`src/rtl/core_pkg.sv`:
```
// Shared core constants and types.
// The register file's optional write-to-read bypass is selected with the
// RF_BYPASS_EN macro; this package is the same in both builds.
package core_pkg;

   localparam int RF_ADDR_WIDTH = 5;
   localparam int RF_DATA_WIDTH = 32;

   typedef enum logic {
      RF_SCRUB_IDLE  = 1'b0,
      RF_SCRUB_CLEAR = 1'b1
   } rf_scrub_state_e;

endpackage

```
`src/rtl/rf_scrub_ctrl.sv`:
```
// Scrub sequencer for the register file.
// A clear request walks the counter over registers 1..NUM_WORDS-1, one per
// cycle. Register 0 is hardwired to zero, so it is never visited.
//
// state          | meaning
// ---------------+------------------------------------------------------
// RF_SCRUB_IDLE  | waiting for clear_i; counter parked at 1
// RF_SCRUB_CLEAR | zeroing register scrub_addr_o this cycle, then advance
module rf_scrub_ctrl
   import core_pkg::*;
#(
   parameter int ADDR_WIDTH = RF_ADDR_WIDTH
) (
   input  logic                  clock,
   input  logic                  reset,
   input  logic                  clear_i,
   output logic                  scrub_active_o,
   output logic [ADDR_WIDTH-1:0] scrub_addr_o,
   output logic                  scrub_we_o
);

   localparam logic [ADDR_WIDTH-1:0] CNT_ONE   = ADDR_WIDTH'(1);
   localparam logic [ADDR_WIDTH-1:0] LAST_ADDR = '1;

   rf_scrub_state_e       state_q;
   logic [ADDR_WIDTH-1:0] cnt_q;

   // Scrub FSM and address counter; a clear request during CLEAR is ignored.
   always_ff @(posedge clock or posedge reset) begin
      if (reset) begin
         state_q <= RF_SCRUB_IDLE;
         cnt_q   <= CNT_ONE;
      end else begin
         case (state_q)
            RF_SCRUB_IDLE: begin
               if (clear_i) begin
                  state_q <= RF_SCRUB_CLEAR;
                  cnt_q   <= CNT_ONE;
               end
            end
            RF_SCRUB_CLEAR: begin
               if (cnt_q == LAST_ADDR) begin
                  state_q <= RF_SCRUB_IDLE;
                  cnt_q   <= CNT_ONE;
               end else begin
                  cnt_q <= cnt_q + CNT_ONE;
               end
            end
            default: begin
               state_q <= RF_SCRUB_IDLE;
               cnt_q   <= CNT_ONE;
            end
         endcase
      end
   end

   assign scrub_active_o = (state_q == RF_SCRUB_CLEAR);
   assign scrub_we_o     = (state_q == RF_SCRUB_CLEAR);
   assign scrub_addr_o   = cnt_q;

endmodule

```
`src/rtl/multiport_register_file.sv`:
```
// Multi-port integer register file with busy scoreboard and scrub.
// Register 0 reads as zero and is never written or reserved.
// Optional feature macro: RF_BYPASS_EN forwards same-cycle write data to
// matching read ports (highest write port wins); undefined, reads see only
// stored contents.
module multiport_register_file
   import core_pkg::*;
#(
   parameter int ADDR_WIDTH = RF_ADDR_WIDTH,
   parameter int DATA_WIDTH = RF_DATA_WIDTH,
   parameter int NUM_READ   = 2,
   parameter int NUM_WRITE  = 2
) (
   input  logic                            clock,
   input  logic                            reset,
   input  logic [NUM_READ*ADDR_WIDTH-1:0]  raddr_ip,
   output logic [NUM_READ*DATA_WIDTH-1:0]  rdata_op,
   output logic [NUM_READ-1:0]             rbusy_op,
   input  logic [NUM_WRITE*ADDR_WIDTH-1:0] waddr_ip,
   input  logic [NUM_WRITE*DATA_WIDTH-1:0] wdata_ip,
   input  logic [NUM_WRITE-1:0]            we_ip,
   input  logic                            reserve_ip,
   input  logic [ADDR_WIDTH-1:0]           reserve_addr_ip,
   input  logic                            clear_ip,
   output logic                            clear_busy_op
);

   localparam int NUM_WORDS = 2**ADDR_WIDTH;

   logic [DATA_WIDTH-1:0] rf_q [NUM_WORDS];
   logic [DATA_WIDTH-1:0] rf_d [NUM_WORDS];
   logic [NUM_WORDS-1:0]  busy_q;
   logic [NUM_WORDS-1:0]  busy_d;

   logic                  scrub_active;
   logic [ADDR_WIDTH-1:0] scrub_addr;
   logic                  scrub_we;

   rf_scrub_ctrl #(
      .ADDR_WIDTH (ADDR_WIDTH)
   ) u_scrub (
      .clock          (clock),
      .reset          (reset),
      .clear_i        (clear_ip),
      .scrub_active_o (scrub_active),
      .scrub_addr_o   (scrub_addr),
      .scrub_we_o     (scrub_we)
   );

   assign clear_busy_op = scrub_active;

   // Next-state of storage and scoreboard: scrub overrides all traffic;
   // otherwise later write ports override earlier ones and reserve wins last.
   always_comb begin
      rf_d   = rf_q;
      busy_d = busy_q;
      if (scrub_active) begin
         if (scrub_we) begin
            rf_d[scrub_addr]   = '0;
            busy_d[scrub_addr] = 1'b0;
         end
      end else begin
         for (int j = 0; j < NUM_WRITE; j++) begin
            if (we_ip[j] && (waddr_ip[j*ADDR_WIDTH +: ADDR_WIDTH] != '0)) begin
               rf_d[waddr_ip[j*ADDR_WIDTH +: ADDR_WIDTH]]   = wdata_ip[j*DATA_WIDTH +: DATA_WIDTH];
               busy_d[waddr_ip[j*ADDR_WIDTH +: ADDR_WIDTH]] = 1'b0;
            end
         end
         if (reserve_ip && (reserve_addr_ip != '0)) begin
            busy_d[reserve_addr_ip] = 1'b1;
         end
      end
   end

   // Storage and scoreboard registers, fully cleared by reset.
   always_ff @(posedge clock or posedge reset) begin
      if (reset) begin
         for (int w = 0; w < NUM_WORDS; w++) begin
            rf_q[w] <= '0;
         end
         busy_q <= '0;
      end else begin
         rf_q   <= rf_d;
         busy_q <= busy_d;
      end
   end

   // Combinational read ports with optional same-cycle write forwarding.
   always_comb begin
      rdata_op = '0;
      rbusy_op = '0;
      for (int i = 0; i < NUM_READ; i++) begin
         rdata_op[i*DATA_WIDTH +: DATA_WIDTH] = rf_q[raddr_ip[i*ADDR_WIDTH +: ADDR_WIDTH]];
         rbusy_op[i] = busy_q[raddr_ip[i*ADDR_WIDTH +: ADDR_WIDTH]];
`ifdef RF_BYPASS_EN
         if (!scrub_active) begin
            for (int j = 0; j < NUM_WRITE; j++) begin
               if (we_ip[j] &&
                   (waddr_ip[j*ADDR_WIDTH +: ADDR_WIDTH] == raddr_ip[i*ADDR_WIDTH +: ADDR_WIDTH])) begin
                  rdata_op[i*DATA_WIDTH +: DATA_WIDTH] = wdata_ip[j*DATA_WIDTH +: DATA_WIDTH];
                  rbusy_op[i] = reserve_ip &&
                                (reserve_addr_ip == raddr_ip[i*ADDR_WIDTH +: ADDR_WIDTH]);
               end
            end
         end
`endif
         // Register 0 is constant zero regardless of storage or forwarding.
         if (raddr_ip[i*ADDR_WIDTH +: ADDR_WIDTH] == '0) begin
            rdata_op[i*DATA_WIDTH +: DATA_WIDTH] = '0;
            rbusy_op[i] = 1'b0;
         end
      end
   end

endmodule

```
`config.mk`:
```
export PLATFORM = ihp-sg13g2
export DESIGN_NAME = multiport_register_file
export DESIGN_NICKNAME = d
export VERILOG_FILES = /design/src/rtl/core_pkg.sv /design/src/rtl/rf_scrub_ctrl.sv /design/src/rtl/multiport_register_file.sv
export SDC_FILE = /design/constraint.sdc
export NUM_CORES = 2
export LEC_CHECK = 0
export ABC_CLOCK_PERIOD_IN_PS = 56900
export BUFFER_PORTS_ARGS = -buffer_cell sg13g2_buf_2
export CORE_UTILIZATION = 65
export DETAILED_ROUTE_END_ITERATION = 8
export PLACE_DENSITY = 0.81
export SLEW_MARGIN = 20
export SYNTH_ARGS = -nofsm -noshare
export SYNTH_HDL_FRONTEND = slang
export SYNTH_SLANG_ARGS = --single-unit
```
`constraint.sdc`:
```
create_clock -name clock -period 56.9 [get_ports clock]
set_input_delay 11.38 -clock clock [delete_from_list [all_inputs] [get_ports clock]]
set_output_delay 11.38 -clock clock [all_outputs]
set_load 0.02 [all_outputs]
```
`ihp-sg13g2_excerpts/config.mk`:
```
# Excerpt of ihp-sg13g2/config.mk
# A value set with ?= is a default, which the design's own settings replace.
export DONT_USE_CELLS += \
sg13g2_lgcp_1 \
sg13g2_sighold \
sg13g2_slgcp_1 \
sg13g2_dfrbp_2
export MIN_ROUTING_LAYER    ?= Metal2
export MAX_ROUTING_LAYER    ?= Metal5
```
`ihp-sg13g2_excerpts/tech.lef`:
```
# Excerpt of ihp-sg13g2/lef/sg13g2_tech.lef
LAYER Metal1
  TYPE ROUTING ;
  DIRECTION HORIZONTAL ;
  PITCH 0.42 ;
  WIDTH 0.16 ;
END Metal1
LAYER Metal2
  TYPE ROUTING ;
  DIRECTION VERTICAL ;
  PITCH 0.48 ;
  WIDTH 0.20 ;
END Metal2
LAYER Metal3
  TYPE ROUTING ;
  DIRECTION HORIZONTAL ;
  PITCH 0.42 ;
  WIDTH 0.20 ;
END Metal3
LAYER Metal4
  TYPE ROUTING ;
  DIRECTION VERTICAL ;
  PITCH 0.48 ;
  WIDTH 0.20 ;
END Metal4
LAYER Metal5
  TYPE ROUTING ;
  DIRECTION HORIZONTAL ;
  PITCH 0.42 ;
  WIDTH 0.20 ;
END Metal5
# Excerpt of ihp-sg13g2/lef/sg13g2_stdcell.lef
SITE CoreSite
  CLASS CORE ;
  SIZE 0.48 BY 3.78 ;
END CoreSite
```
`ihp-sg13g2_excerpts/setRC.tcl`:
```
# Excerpt of ihp-sg13g2/setRC.tcl
# kohm/um and pF/um, for estimates until the routed wires are extracted.
set_layer_rc -layer Metal2 -resistance 2.53519E-03 -capacitance 1.69121E-04
set_layer_rc -layer Metal3 -resistance 1.54329E-03 -capacitance 1.82832E-04
set_layer_rc -layer Metal4 -resistance 6.31424E-04 -capacitance 1.66454E-04
set_layer_rc -layer Metal5 -resistance 6.84051E-04 -capacitance 8.57431E-05
set_wire_rc -signal -resistance 2.07259E-03 -capacitance 1.73072E-04
set_wire_rc -clock -resistance 2.48603E-03 -capacitance 1.44812E-04
```
`ihp-sg13g2_excerpts/cells.lib`:
```
/* Parts of the Liberty data used for synthesis and timing (excerpt, values as in the source).
   Cells: for some kinds of gate, the type with the most instances after synthesis. It also covers
   part of the worst setup path after layout. Delay tables are given for some arcs of that path. Of
   an arc's conditions, only those that set its delay on the path are kept. Other cells, attributes
   and tables are omitted. */
/* ihp-sg13g2/lib/sg13g2_stdcell_typ_1p20V_25C.lib */
library (sg13g2_stdcell_typ_1p20V_25C) {
  delay_model : table_lookup;
  capacitive_load_unit (1,pf);
  leakage_power_unit : "1pW";
  time_unit : "1ns";
  voltage_unit : "1V";
  input_threshold_pct_fall : 50;
  input_threshold_pct_rise : 50;
  nom_temperature : 25;
  nom_voltage : 1.2;
  output_threshold_pct_fall : 50;
  output_threshold_pct_rise : 50;
  slew_lower_threshold_pct_fall : 20;
  slew_lower_threshold_pct_rise : 20;
  slew_upper_threshold_pct_fall : 80;
  slew_upper_threshold_pct_rise : 80;
  operating_conditions (sg13g2_stdcell_typ_1p20V_25C) {
    process : 1;
    temperature : 25;
    voltage : 1.2;
  }
  lu_table_template (TIMING_DELAY_7x7ds1) {
    variable_1 : input_net_transition;
    variable_2 : total_output_net_capacitance;
  }
  cell (sg13g2_a21oi_1) {
    area : 9.072;
    cell_leakage_power : 114.477;
    pin (Y) {
      direction : "output";
      function : "!((A1*A2)+B1)";
    }
    pin (A1) {
      direction : "input";
      capacitance : 0.00301392;
      rise_capacitance : 0.00298592;
      fall_capacitance : 0.00304192;
    }
    pin (A2) {
      direction : "input";
      capacitance : 0.00304949;
      rise_capacitance : 0.00309582;
      fall_capacitance : 0.00300316;
    }
    pin (B1) {
      direction : "input";
      capacitance : 0.00287829;
      rise_capacitance : 0.0029488;
      fall_capacitance : 0.00280779;
    }
  }
  cell (sg13g2_a221oi_1) {
    area : 14.5152;
    pin (Y) {
      direction : "output";
      function : "!((A1*A2)+(B1*B2)+C1)";
      timing () {
        related_pin : "C1";
        timing_sense : negative_unate;
        timing_type : combinational;
        when : "(!A1 * !A2 * B1 * !B2)";
        cell_rise (TIMING_DELAY_7x7ds1) {
          index_1 ("0.0186, 0.0966, 0.174, 0.3294, 0.6408, 1.263, 2.5074");
          index_2 ("0.001, 0.0234, 0.039, 0.0648, 0.108, 0.18, 0.3");
          values ( \
            "0.0608354, 0.227885, 0.341697, 0.529318, 0.843513, 1.36626, 2.23792", \
            "0.0892334, 0.26018, 0.37449, 0.563122, 0.87719, 1.40026, 2.27207", \
            "0.109292, 0.292247, 0.406441, 0.594483, 0.909389, 1.43285, 2.30499", \
            "0.137198, 0.353747, 0.473468, 0.66322, 0.977477, 1.50082, 2.3732", \
            "0.175883, 0.451569, 0.591102, 0.796462, 1.11776, 1.64131, 2.51338", \
            "0.228116, 0.588272, 0.763505, 1.01112, 1.37087, 1.91693, 2.78838", \
            "0.29925, 0.771963, 1.00366, 1.3207, 1.76815, 2.39893, 3.33436" \
          );
        }
      }
    }
    pin (A1) {
      direction : "input";
      capacitance : 0.00296655;
      rise_capacitance : 0.00294125;
      fall_capacitance : 0.00299185;
    }
    pin (A2) {
      direction : "input";
      capacitance : 0.00300247;
      rise_capacitance : 0.00305076;
      fall_capacitance : 0.00295419;
    }
    pin (B1) {
      direction : "input";
      capacitance : 0.00292453;
      rise_capacitance : 0.00291621;
      fall_capacitance : 0.00293285;
    }
    pin (B2) {
      direction : "input";
      capacitance : 0.00302059;
      rise_capacitance : 0.00308525;
      fall_capacitance : 0.00295594;
    }
    pin (C1) {
      direction : "input";
      capacitance : 0.0028559;
      rise_capacitance : 0.00293337;
      fall_capacitance : 0.00277843;
    }
  }
  cell (sg13g2_buf_1) {
    area : 7.2576;
    cell_leakage_power : 110.317;
    pin (X) {
      direction : "output";
      function : "A";
    }
    pin (A) {
      direction : "input";
      capacitance : 0.00226339;
      rise_capacitance : 0.00229273;
      fall_capacitance : 0.00223405;
    }
  }
  cell (sg13g2_dfrbpq_1) {
    area : 48.9888;
    cell_leakage_power : 510.516;
    pin (Q) {
      direction : "output";
      function : "IQ";
    }
    pin (CLK) {
      direction : "input";
      capacitance : 0.00276968;
      rise_capacitance : 0.00296935;
      fall_capacitance : 0.00253673;
    }
    pin (D) {
      direction : "input";
      capacitance : 0.00141962;
      rise_capacitance : 0.00140953;
      fall_capacitance : 0.00142972;
    }
    pin (RESET_B) {
      direction : "input";
      capacitance : 0.00508666;
      rise_capacitance : 0.00509659;
      fall_capacitance : 0.00507838;
    }
    ff (IQ,IQN) {
      clear : "RESET_B'";
      clocked_on : "CLK";
      next_state : "D";
    }
  }
  cell (sg13g2_mux4_1) {
    area : 38.1024;
    cell_leakage_power : 464.975;
    pin (X) {
      direction : "output";
      function : "(A0*(!S0*!S1))+(A1*(S0*!S1))+(A2*(!S0*S1))+(A3*(S0*S1))";
      timing () {
        related_pin : "S0";
        timing_sense : positive_unate;
        timing_type : combinational;
        when : "(!A2 * A3 * S1)";
        cell_rise (TIMING_DELAY_7x7ds1) {
          index_1 ("0.0186, 0.0966, 0.174, 0.3294, 0.6408, 1.263, 2.5074");
          index_2 ("0.001, 0.0234, 0.039, 0.0648, 0.108, 0.18, 0.3");
          values ( \
            "0.120473, 0.201212, 0.245938, 0.31833, 0.438591, 0.638412, 0.971346", \
            "0.158619, 0.239544, 0.284612, 0.357111, 0.477384, 0.677227, 1.01079", \
            "0.187564, 0.270084, 0.315357, 0.387927, 0.508186, 0.708321, 1.04138", \
            "0.230923, 0.317411, 0.362997, 0.435976, 0.556406, 0.756398, 1.08933", \
            "0.294302, 0.388551, 0.435374, 0.508506, 0.629241, 0.828878, 1.16201", \
            "0.379656, 0.490892, 0.539744, 0.613962, 0.734719, 0.93428, 1.26718", \
            "0.489721, 0.62756, 0.683652, 0.761491, 0.883191, 1.08307, 1.41562" \
          );
        }
      }
    }
    pin (A0) {
      direction : "input";
      capacitance : 0.0027824;
      rise_capacitance : 0.00282588;
      fall_capacitance : 0.00273892;
    }
    pin (A1) {
      direction : "input";
      capacitance : 0.00275974;
      rise_capacitance : 0.00280055;
      fall_capacitance : 0.00271894;
    }
    pin (A2) {
      direction : "input";
      capacitance : 0.00278105;
      rise_capacitance : 0.0028228;
      fall_capacitance : 0.0027393;
    }
    pin (A3) {
      direction : "input";
      capacitance : 0.00284281;
      rise_capacitance : 0.00288339;
      fall_capacitance : 0.00280222;
    }
    pin (S0) {
      direction : "input";
      capacitance : 0.00824878;
      rise_capacitance : 0.00983066;
      fall_capacitance : 0.0066669;
    }
    pin (S1) {
      direction : "input";
      capacitance : 0.00501805;
      rise_capacitance : 0.0050733;
      fall_capacitance : 0.0049628;
    }
  }
  cell (sg13g2_nand3_1) {
    area : 9.072;
    cell_leakage_power : 87.1848;
    pin (Y) {
      direction : "output";
      function : "!(A*B*C)";
    }
    pin (A) {
      direction : "input";
      capacitance : 0.00287977;
      rise_capacitance : 0.00291574;
      fall_capacitance : 0.0028438;
    }
    pin (B) {
      direction : "input";
      capacitance : 0.00300949;
      rise_capacitance : 0.00311491;
      fall_capacitance : 0.00290407;
    }
    pin (C) {
      direction : "input";
      capacitance : 0.00297917;
      rise_capacitance : 0.00310025;
      fall_capacitance : 0.00285809;
    }
  }
  cell (sg13g2_o21ai_1) {
    area : 9.072;
    pin (Y) {
      direction : "output";
      function : "!((A1+A2)*B1)";
      timing () {
        related_pin : "B1";
        timing_sense : negative_unate;
        timing_type : combinational;
        when : "(!A1 * A2)";
        cell_fall (TIMING_DELAY_7x7ds1) {
          index_1 ("0.0186, 0.0966, 0.174, 0.3294, 0.6408, 1.263, 2.5074");
          index_2 ("0.001, 0.0234, 0.039, 0.0648, 0.108, 0.18, 0.3");
          values ( \
            "0.0305325, 0.125421, 0.189685, 0.295857, 0.473533, 0.769475, 1.2627", \
            "0.0513187, 0.164905, 0.230136, 0.336448, 0.514298, 0.81075, 1.30396", \
            "0.0623565, 0.198658, 0.268314, 0.376429, 0.554242, 0.850408, 1.34397", \
            "0.0764785, 0.250706, 0.332275, 0.450627, 0.633447, 0.929889, 1.42266", \
            "0.0946925, 0.325776, 0.429484, 0.57201, 0.778373, 1.08925, 1.58432", \
            "0.116567, 0.429012, 0.565673, 0.750947, 1.00547, 1.36629, 1.89842", \
            "0.139551, 0.558188, 0.747135, 0.995308, 1.33004, 1.78661, 2.42144" \
          );
        }
      }
    }
    pin (A1) {
      direction : "input";
      capacitance : 0.00337155;
      rise_capacitance : 0.00346418;
      fall_capacitance : 0.00327892;
    }
    pin (A2) {
      direction : "input";
      capacitance : 0.0033406;
      rise_capacitance : 0.00352754;
      fall_capacitance : 0.00315366;
    }
    pin (B1) {
      direction : "input";
      capacitance : 0.00320963;
      rise_capacitance : 0.00329962;
      fall_capacitance : 0.00311964;
    }
  }
}
```
# Word-level counts from Yosys, hierarchy flattened
# Cells that the tools add are included.
[totals]
out_inout_bits = 67
elab_cells = 132
inputBits = 95
mem_bits_ro = 0
ram_bits = 0
n_memories = 0
regBits = 1062
latch_bits = 0
[op_classes]
multipliers = 0
reduce_logical = 15
addsub = 1
n_mux = 46
n_lt_le_gt_ge = 18
n_div = 0
bitwise_logic = 15
shifts = 0
eq_ne = 2
[ops]
columns = ["cell", "n"]
rows = [
  ["two-way mux 1024 bit", 4],
  ["bitwise mux 1024 bit", 2],
  ["AND 1024 bit", 1],
  ["NOT 1024 bit", 1],
  ["demux 32 bit (select 5 bit)", 3],
  ["two-way mux 32 bit", 15],
  ["binary-select mux 32 bit (select 5 bit)", 2],
  ["AND 32 bit", 3],
  ["NOT 32 bit", 3],
  ["less-than comparator 5 x 6 -> 1 bit (second input constant)", 6],
  ["OR 32 bit", 1],
  ["greater-or-equal comparator 6 bit (second input constant)", 5],
  ["NOT 5 -> 6 bit", 5],
  ["demux 1 bit (select 5 bit)", 4],
  ["greater-or-equal comparator 5 x 1 -> 1 bit (second input constant)", 4],
  ["less-than comparator 6 x 1 -> 1 bit (second input constant)", 3],
  ["nonzero test 5 bit", 3],
  ["binary-select mux 1 bit (select 5 bit)", 2],
  ["logical AND 1 bit", 10],
  ["zero test 5 bit", 2],
  ["two-way mux 1 bit", 10],
  ["two-way mux 5 bit", 2],
  ["case mux 5 bit (2 select lines)", 1],
  ["adder 5 x 1 -> 5 bit (second input constant)", 1],
  ["4 further kinds", 4],
]

# Logic depth before layout (Yosys ltp)
[logic_depth]
word_depth = 14
ltp_mapped = 12
depth_no_buf = 5

# Modules after synthesis
# Synthesis repeated with hierarchy kept, for this count alone.
[hier_totals]
cells_unflattened = 7998
hier_area_um2 = 137094.5
[by_module_without_submodules]
columns = ["mod", "area_each_um2", "seq_area_each_um2", "instances", "cells_each"]
rows = [
  ["multiport_register_file", 136528.5, 51732.2, 1, 7962],
  ["rf_scrub_ctrl", 566.1, 293.9, 1, 36],
]

# Worst setup path after synthesis
# Ideal clock, no wire load.
[synth_timing]
path_kind = "input to output"
from = "input port raddr_ip[2]"
to = "output port rdata_op[16]"
required_ns = 45.520
path_buffers = 4
setup_slack_ns = 33.096
arrival_ns = 12.424
cell_stages = 8
cell_sequence = "buf_2 > buf_4 > buf_8 > buf_4 > mux4_1 > mux4_1 > a22oi_1 > inv_1"
[synth_via]
elab_chain_cells = 5
[synth_lines]
columns = ["item", "line_no", "rtl"]
rows = [
  ["start, declared", "multiport_register_file.sv:16", "input logic [NUM_READ*ADDR_WIDTH-1:0] raddr_ip,"],
  ["NOT 5 -> 6 bit (implied by the code)", "multiport_register_file.sv:93", "rdata_op[i*DATA_WIDTH +: DATA_WIDTH] = rf_q[raddr_ip[i*ADDR_WIDTH +: ADDR_WIDTH]];"],
  ["binary-select mux 32 bit (select 5 bit)", "multiport_register_file.sv:93", ""],
  ["two-way mux 32 bit (implied by the code) (2 in a row)", "multiport_register_file.sv:93", ""],
  ["two-way mux 32 bit (*)", "multiport_register_file.sv:108", "if (raddr_ip[i*ADDR_WIDTH +: ADDR_WIDTH] == '0) begin"],
  ["end, declared", "multiport_register_file.sv:17", "output logic [NUM_READ*DATA_WIDTH-1:0] rdata_op,"],
]
# Every way passes the cells marked *; elsewhere a longest branch is shown, timed or not. The select of a mux whose other input is x is not followed.

# Final worst setup path
[layout_timing]
from = "input port raddr_ip[7]"
to = "output port rdata_op[37]"
# Same word-level chain as after synthesis.

# Cells and area after synthesis, for the excerpt's cell types
[synth_cells_by_type]
columns = ["lib_cell", "n", "total_area_um2"]
rows = [
  ["dfrbpq_1", 1062, 52026.1],
  ["nand3_1", 1030, 9344.2],
  ["a21oi_1", 995, 9026.6],
  ["mux4_1", 465, 17717.6],
  ["buf_1", 371, 2692.6],
  ["o21ai_1", 275, 2494.8],
  ["a221oi_1", 64, 929.0],
  ["types not in the excerpt (27)", 3732, 43112.0],
  ["total", 7994, 137342.9],
]

# Cell delays on the worst setup path of the routed design
# With extracted wires. A load is pins plus wire; the timer also models wire resistance, so a delay can differ from the table's value at that load.
[layout_path_start]
path_kind = "input to output"
input_arrival_ns = 11.3800
[layout_path_arcs]
columns = ["lib_cell", "pins", "edges", "input_wire_delay_ns", "in_slew_ns", "fanout", "output_load_pF", "arc_delay_ns", "out_arrival_ns"]
rows = [
  ["buf_2", "A->X", "rise->rise", 0.0001, 0.0002, 8, 0.0558, 0.1282, 11.5083],
  ["buf_1", "A->X", "rise->rise", 0.0021, 0.1202, 6, 0.0616, 0.2606, 11.7709],
  ["buf_1", "A->X", "rise->rise", 0.0028, 0.2550, 8, 0.0739, 0.3268, 12.1005],
  ["buf_1", "A->X", "rise->rise", 0.0019, 0.3046, 6, 0.0615, 0.3028, 12.4052],
  ["buf_1", "A->X", "rise->rise", 0.0014, 0.2551, 7, 0.0660, 0.3054, 12.7120],
  ["buf_1", "A->X", "rise->rise", 0.0012, 0.2727, 8, 0.0906, 0.3763, 13.0895],
  ["buf_1", "A->X", "rise->rise", 0.0028, 0.3715, 6, 0.0700, 0.3371, 13.4294],
  ["buf_1", "A->X", "rise->rise", 0.0010, 0.2891, 7, 0.0869, 0.3692, 13.7997],
  ["buf_1", "A->X", "rise->rise", 0.0025, 0.3569, 6, 0.0785, 0.3589, 14.1611],
  ["mux4_1", "S0->X", "rise->rise", 0.0012, 0.3232, 1, 0.0100, 0.2638, 14.4261],
  ["inv_1", "A->Y", "rise->fall", 0.0002, 0.0657, 1, 0.0129, 0.0677, 14.4941],
  ["a221oi_1", "A2->Y", "fall->rise", 0.0002, 0.0538, 1, 0.0071, 0.1868, 14.6812],
  ["o21ai_1", "B1->Y", "rise->fall", 0.0001, 0.1832, 1, 0.0071, 0.1010, 14.7823],
  ["a221oi_1", "C1->Y", "fall->rise", 0.0001, 0.1052, 1, 0.0295, 0.3079, 15.0902],
  ["buf_2", "A->X", "rise->rise", 0.0016, 0.4442, 1, 0.0274, 0.2166, 15.3084],
]
[layout_path_end]
arrival_ns = 15.3091
required_ns = 45.5200
setup_slack_ns = 30.2109

==> flow_summary.yaml <==
outcome:
  status: "finished, violations left"
  failed_checks: "max-fanout violations"
place:
  dp_worst_setup_slack_ns: 30.36
  port_buffers: 161
  place_congestion: 0.6690
  dp_hpwl_um: 360600
  place_area_mm2: 0.1332
floorplanning:
  n_tap_cell: 0
  io_pins: 162
  die_x_um: 494.7
  die_y_um: 494.7
  die_area_mm2: 0.2447
  rows: 121
  core_area_mm2: 0.2101
  start_util_pct: 65.37
grt:
  first_global_vias: 70517
  antenna_found_initial: 0
  grt_max_degree: 17
  grt_overflow: 0
  grt_pass1_wl_um: 635800
  track_usage_pct: 23.31
final_layout:
  nNetsFinal: 8616
  design_area_mm2: 0.1417
  layout-drive-gt1-share_pct: 4.845
  syn_to_final_growth_pct: 3.193
yosys:
  synth-xor-area-share_pct: 0.03171
  avgSynthCellArea_um2: 17.18
  ys_seq_elements: 1062
  yosysUniqueCellTypes: 34
  syn-cell-area_mm2: 0.1374
  synth_nets: 8089
  synth_compound_area_share_pct: 19.03
  yosys.area_share.simple_pct: 15.67
  synth_comb_area_leader: "compound AO/OA/AOI/OAI gates"
  synthesis.instances: 7994
  yosys_warnings: 1
  yosysSeqAreaShare_pct: 37.88
  synthMuxAreaShare_pct: 15.63
  synth_flop_cell: "dfrbpq_1"
timing:
  rsz0062_at_grt: "no"
  slew_headroom_pct: 46.71
  fanout_violations: 1
  setup_viol: 0
  hold_violations: 0
  timing.setup.tns_ns: 0
  post-route-min-period_ns: 26.69
  period_share_pct: 46.91
  setup_ws_ns: 30.21
  fmax_ghz: 0.03747
  hold_slack_ns: 0.2782
  slew_viol_final: 0
  fin_skew_ns: 0.02305
  worstMarginPinSlew_ns: 1.336
pwr:
  seqPwrFrac_pct: 52.3
  ir_worst_vdd_v: 0.0009348
  p_sw_share_pct: 21.46
  p_leak_uw: 5.146
  finalPower_uw: 2125
  netSwitchingPower_uw: 455.9
  power_density_mw_per_mm2: 14.99
  power_frac_comb_pct: 13.1
  internal_power_uw: 1664
  clkPwrFrac_pct: 34.6
clock_network:
  cts.repair.resized: 0
  cts_tree: "built"
  clk_pin_slew_ns: 0.02
  hold_buffers: 0
  htree_levels: 5
  clk_path_buf_depth: 4
  ctsRootBufferMaster: "buf_16"
  clock_latency_ns: 0.43
  cts_setup_buffers: 0
  clock_sinks: 1062
  cts_made_buffers: 182
setup_path:
  path_depth: 15
  cp_common_cell: "buf_1"
  critPathBufInv: 11
  critPathKind: "input pin to primary output"
  cp_top_family: "buffers and inverters"
  reg2regPathDepth: 10
  cp-start-kind: "input pin"
  crit_required_ns: 45.52
  cp_cell_sequence: "buf_2 -> buf_1 -> buf_1 -> buf_1 -> buf_1 -> buf_1 -> buf_1 -> buf_1 -> buf_1 -> mux4_1 -> inv_1 -> a221oi_1 -> o21ai_1 -> a221oi_1 -> buf_2"
  end_kind: "primary output"
  arrival_ns: 15.31
  critPathSlowestCell: "buf_1"
  critPathMaxFanout: 8
  critPathMaxStageDelay_ns: 0.38
detailed_routing:
  drc: 0
  firstDrtPassIters: 8
  route.metal4.wl_um: 87030
  drtIter0Drc: 10456
  post_drt_wl_per_cell_um: 53.95
  wl_metal2_um: 162000
  vias: 76452
  wl_um: 459900
  ant_nets: 0
  via_per_inst: 8.967
  route.metal3.wl_um: 195600
hold_path:
  hold_depth: 1
  hp-class: "register to register"
job:
  maxCapViolCount: 0
==> power groups by stage <==
stage / Sequential (uW) / Clock [uW] / Combinational [uW]
finish: 1110 / 735 / 279
global route: 1110 / 746 / 286
CTS: 1110 / 718 / 267
detailed placement: 1120 / 0 / 265
global placement: 1110 / 0 / 260
floorplan: 1160 / 0 / 222
==> metrics by stage <==
| stage | utilization, % | std cells |
|---|---|---|
| 2_1_floorplan | - | 7994 |
| 3_5_place_dp | 63.42 | 8337 |
| 5_1_grt | 67.46 | 8525 |
| 6_report | 67.46 | 8526 |
| 3_3_place_gp | 63.42 | 8337 |
| 4_1_cts | 67.46 | 8525 |
==> layout by cell type (no fill, tap or decap), types with 2 or more instances in the layout <==
master    netlist  layout
nor3_1         20      20
nor2_2          6       6
nand2_2         4       4
buf_16         41     187
nand2b_1       84      84
and2_1        133     133
mux4_1        465     465
buf_2         368     161
a221oi_1       64      64
nand2_1      1018    1018
nor3_2         38      38
nand4_1        23      23
a21oi_1       995     995
a22oi_1       191     191
nand3b_1        7       7
dfrbpq_1     1062    1062
or2_1           8       8
xnor2_1         2       2
a21o_1        914     914
nor4_2         11      11
mux2_1        207     207
nor2b_1        41      41
nand2b_2        4       4
buf_1         371    1428
nor4_1         12      12
nand3_1      1030    1030
nor2_1         91      91
inv_1          39      39
and3_1          2       2
o21ai_1       275     275
==> cells in the mapped netlist (41+ instances only) <==
cell / instances / area, um2
dfrbpq_1: 1062 / 52030
nand3_1: 1030 / 9344
nand2_1: 1018 / 7388
a21oi_1: 995 / 9027
a21o_1: 914 / 11610
mux4_1: 465 / 17720
buf_1: 371 / 2693
buf_2: 368 / 3338
buf_4: 325 / 4717
o21ai_1: 275 / 2495
mux2_1: 207 / 3756
a22oi_1: 191 / 2072
buf_8: 141 / 3326
and2_1: 133 / 1207
nor2_1: 91 / 660.4
nand2b_1: 84 / 762.0
a221oi_1: 64 / 929.0
buf_16: 41 / 1860
nor2b_1: 41 / 372.0
==> cells by family (layout without fill, tap and decap cells) <==
kind of cell           Yosys count  count (layout)
flip-flops                    1062            1062
multiplexers                   672             672
XOR/XNOR                         3               3
buffers and inverters         1285            1816
AO/OA/AOI/OAI                 2439            2439
other                            0               1
AND/OR/NAND/NOR               2533            2533
==> layer usage <==
metal   track usage, %  part of all wire, %  vias to the layer above
Metal3           36.56                   43                     8631
Metal5           1.804                  3.3                        -
Metal4           9.001                   19                     1128
Metal2           47.35                   35                    35595
Metal1               -                    -                    31098
==> flip-flops by register name, summed over array words and instances, names as in the netlist <==
register	flops
u_scrub.scrub_addr_o	5
rf_q	1024
u_scrub.scrub_active_o	1
busy_q	32
==> final timing paths <==
path / start / to / slack (ns)
max in group asynchronous: reset / rf_q[553]$_DFF_PP0_ / 42.82
max reg2reg: u_scrub.scrub_active_o$_DFF_PP0_ / rf_q[325]$_DFF_PP0_ / 53.91
max: raddr_ip[7] / rdata_op[37] / 30.21
min in group asynchronous: reset / rf_q[58]$_DFF_PP0_ / 11.47
min: busy_q[0]$_DFF_PP0_ / busy_q[0]$_DFF_PP0_ / 0.28
min reg2reg: busy_q[0]$_DFF_PP0_ / busy_q[0]$_DFF_PP0_ / 0.28
==> area by class of cell <==
cell class / count / area [um2]
Antenna cell: 1 / 5.443
Clock inverter: 1 / 7.258
Inverter: 39 / 212.3
Sequential cell: 1062 / 52030
Timing Repair Buffer: 1589 / 11820
Clock buffer: 187 / 8482
Multi-Input combinational cell: 5647 / 69180
Fill cell: 9336 / 68370
==> worst reg2reg max path: cells and delay by family (launching register included) <==
kind	cells	stage delay (ns)
buf+inv	7	1.84
simple gates	1	0.38
compound gates	2	0.44
flops	1	0.20
Power figures use the tool's default switching activity.
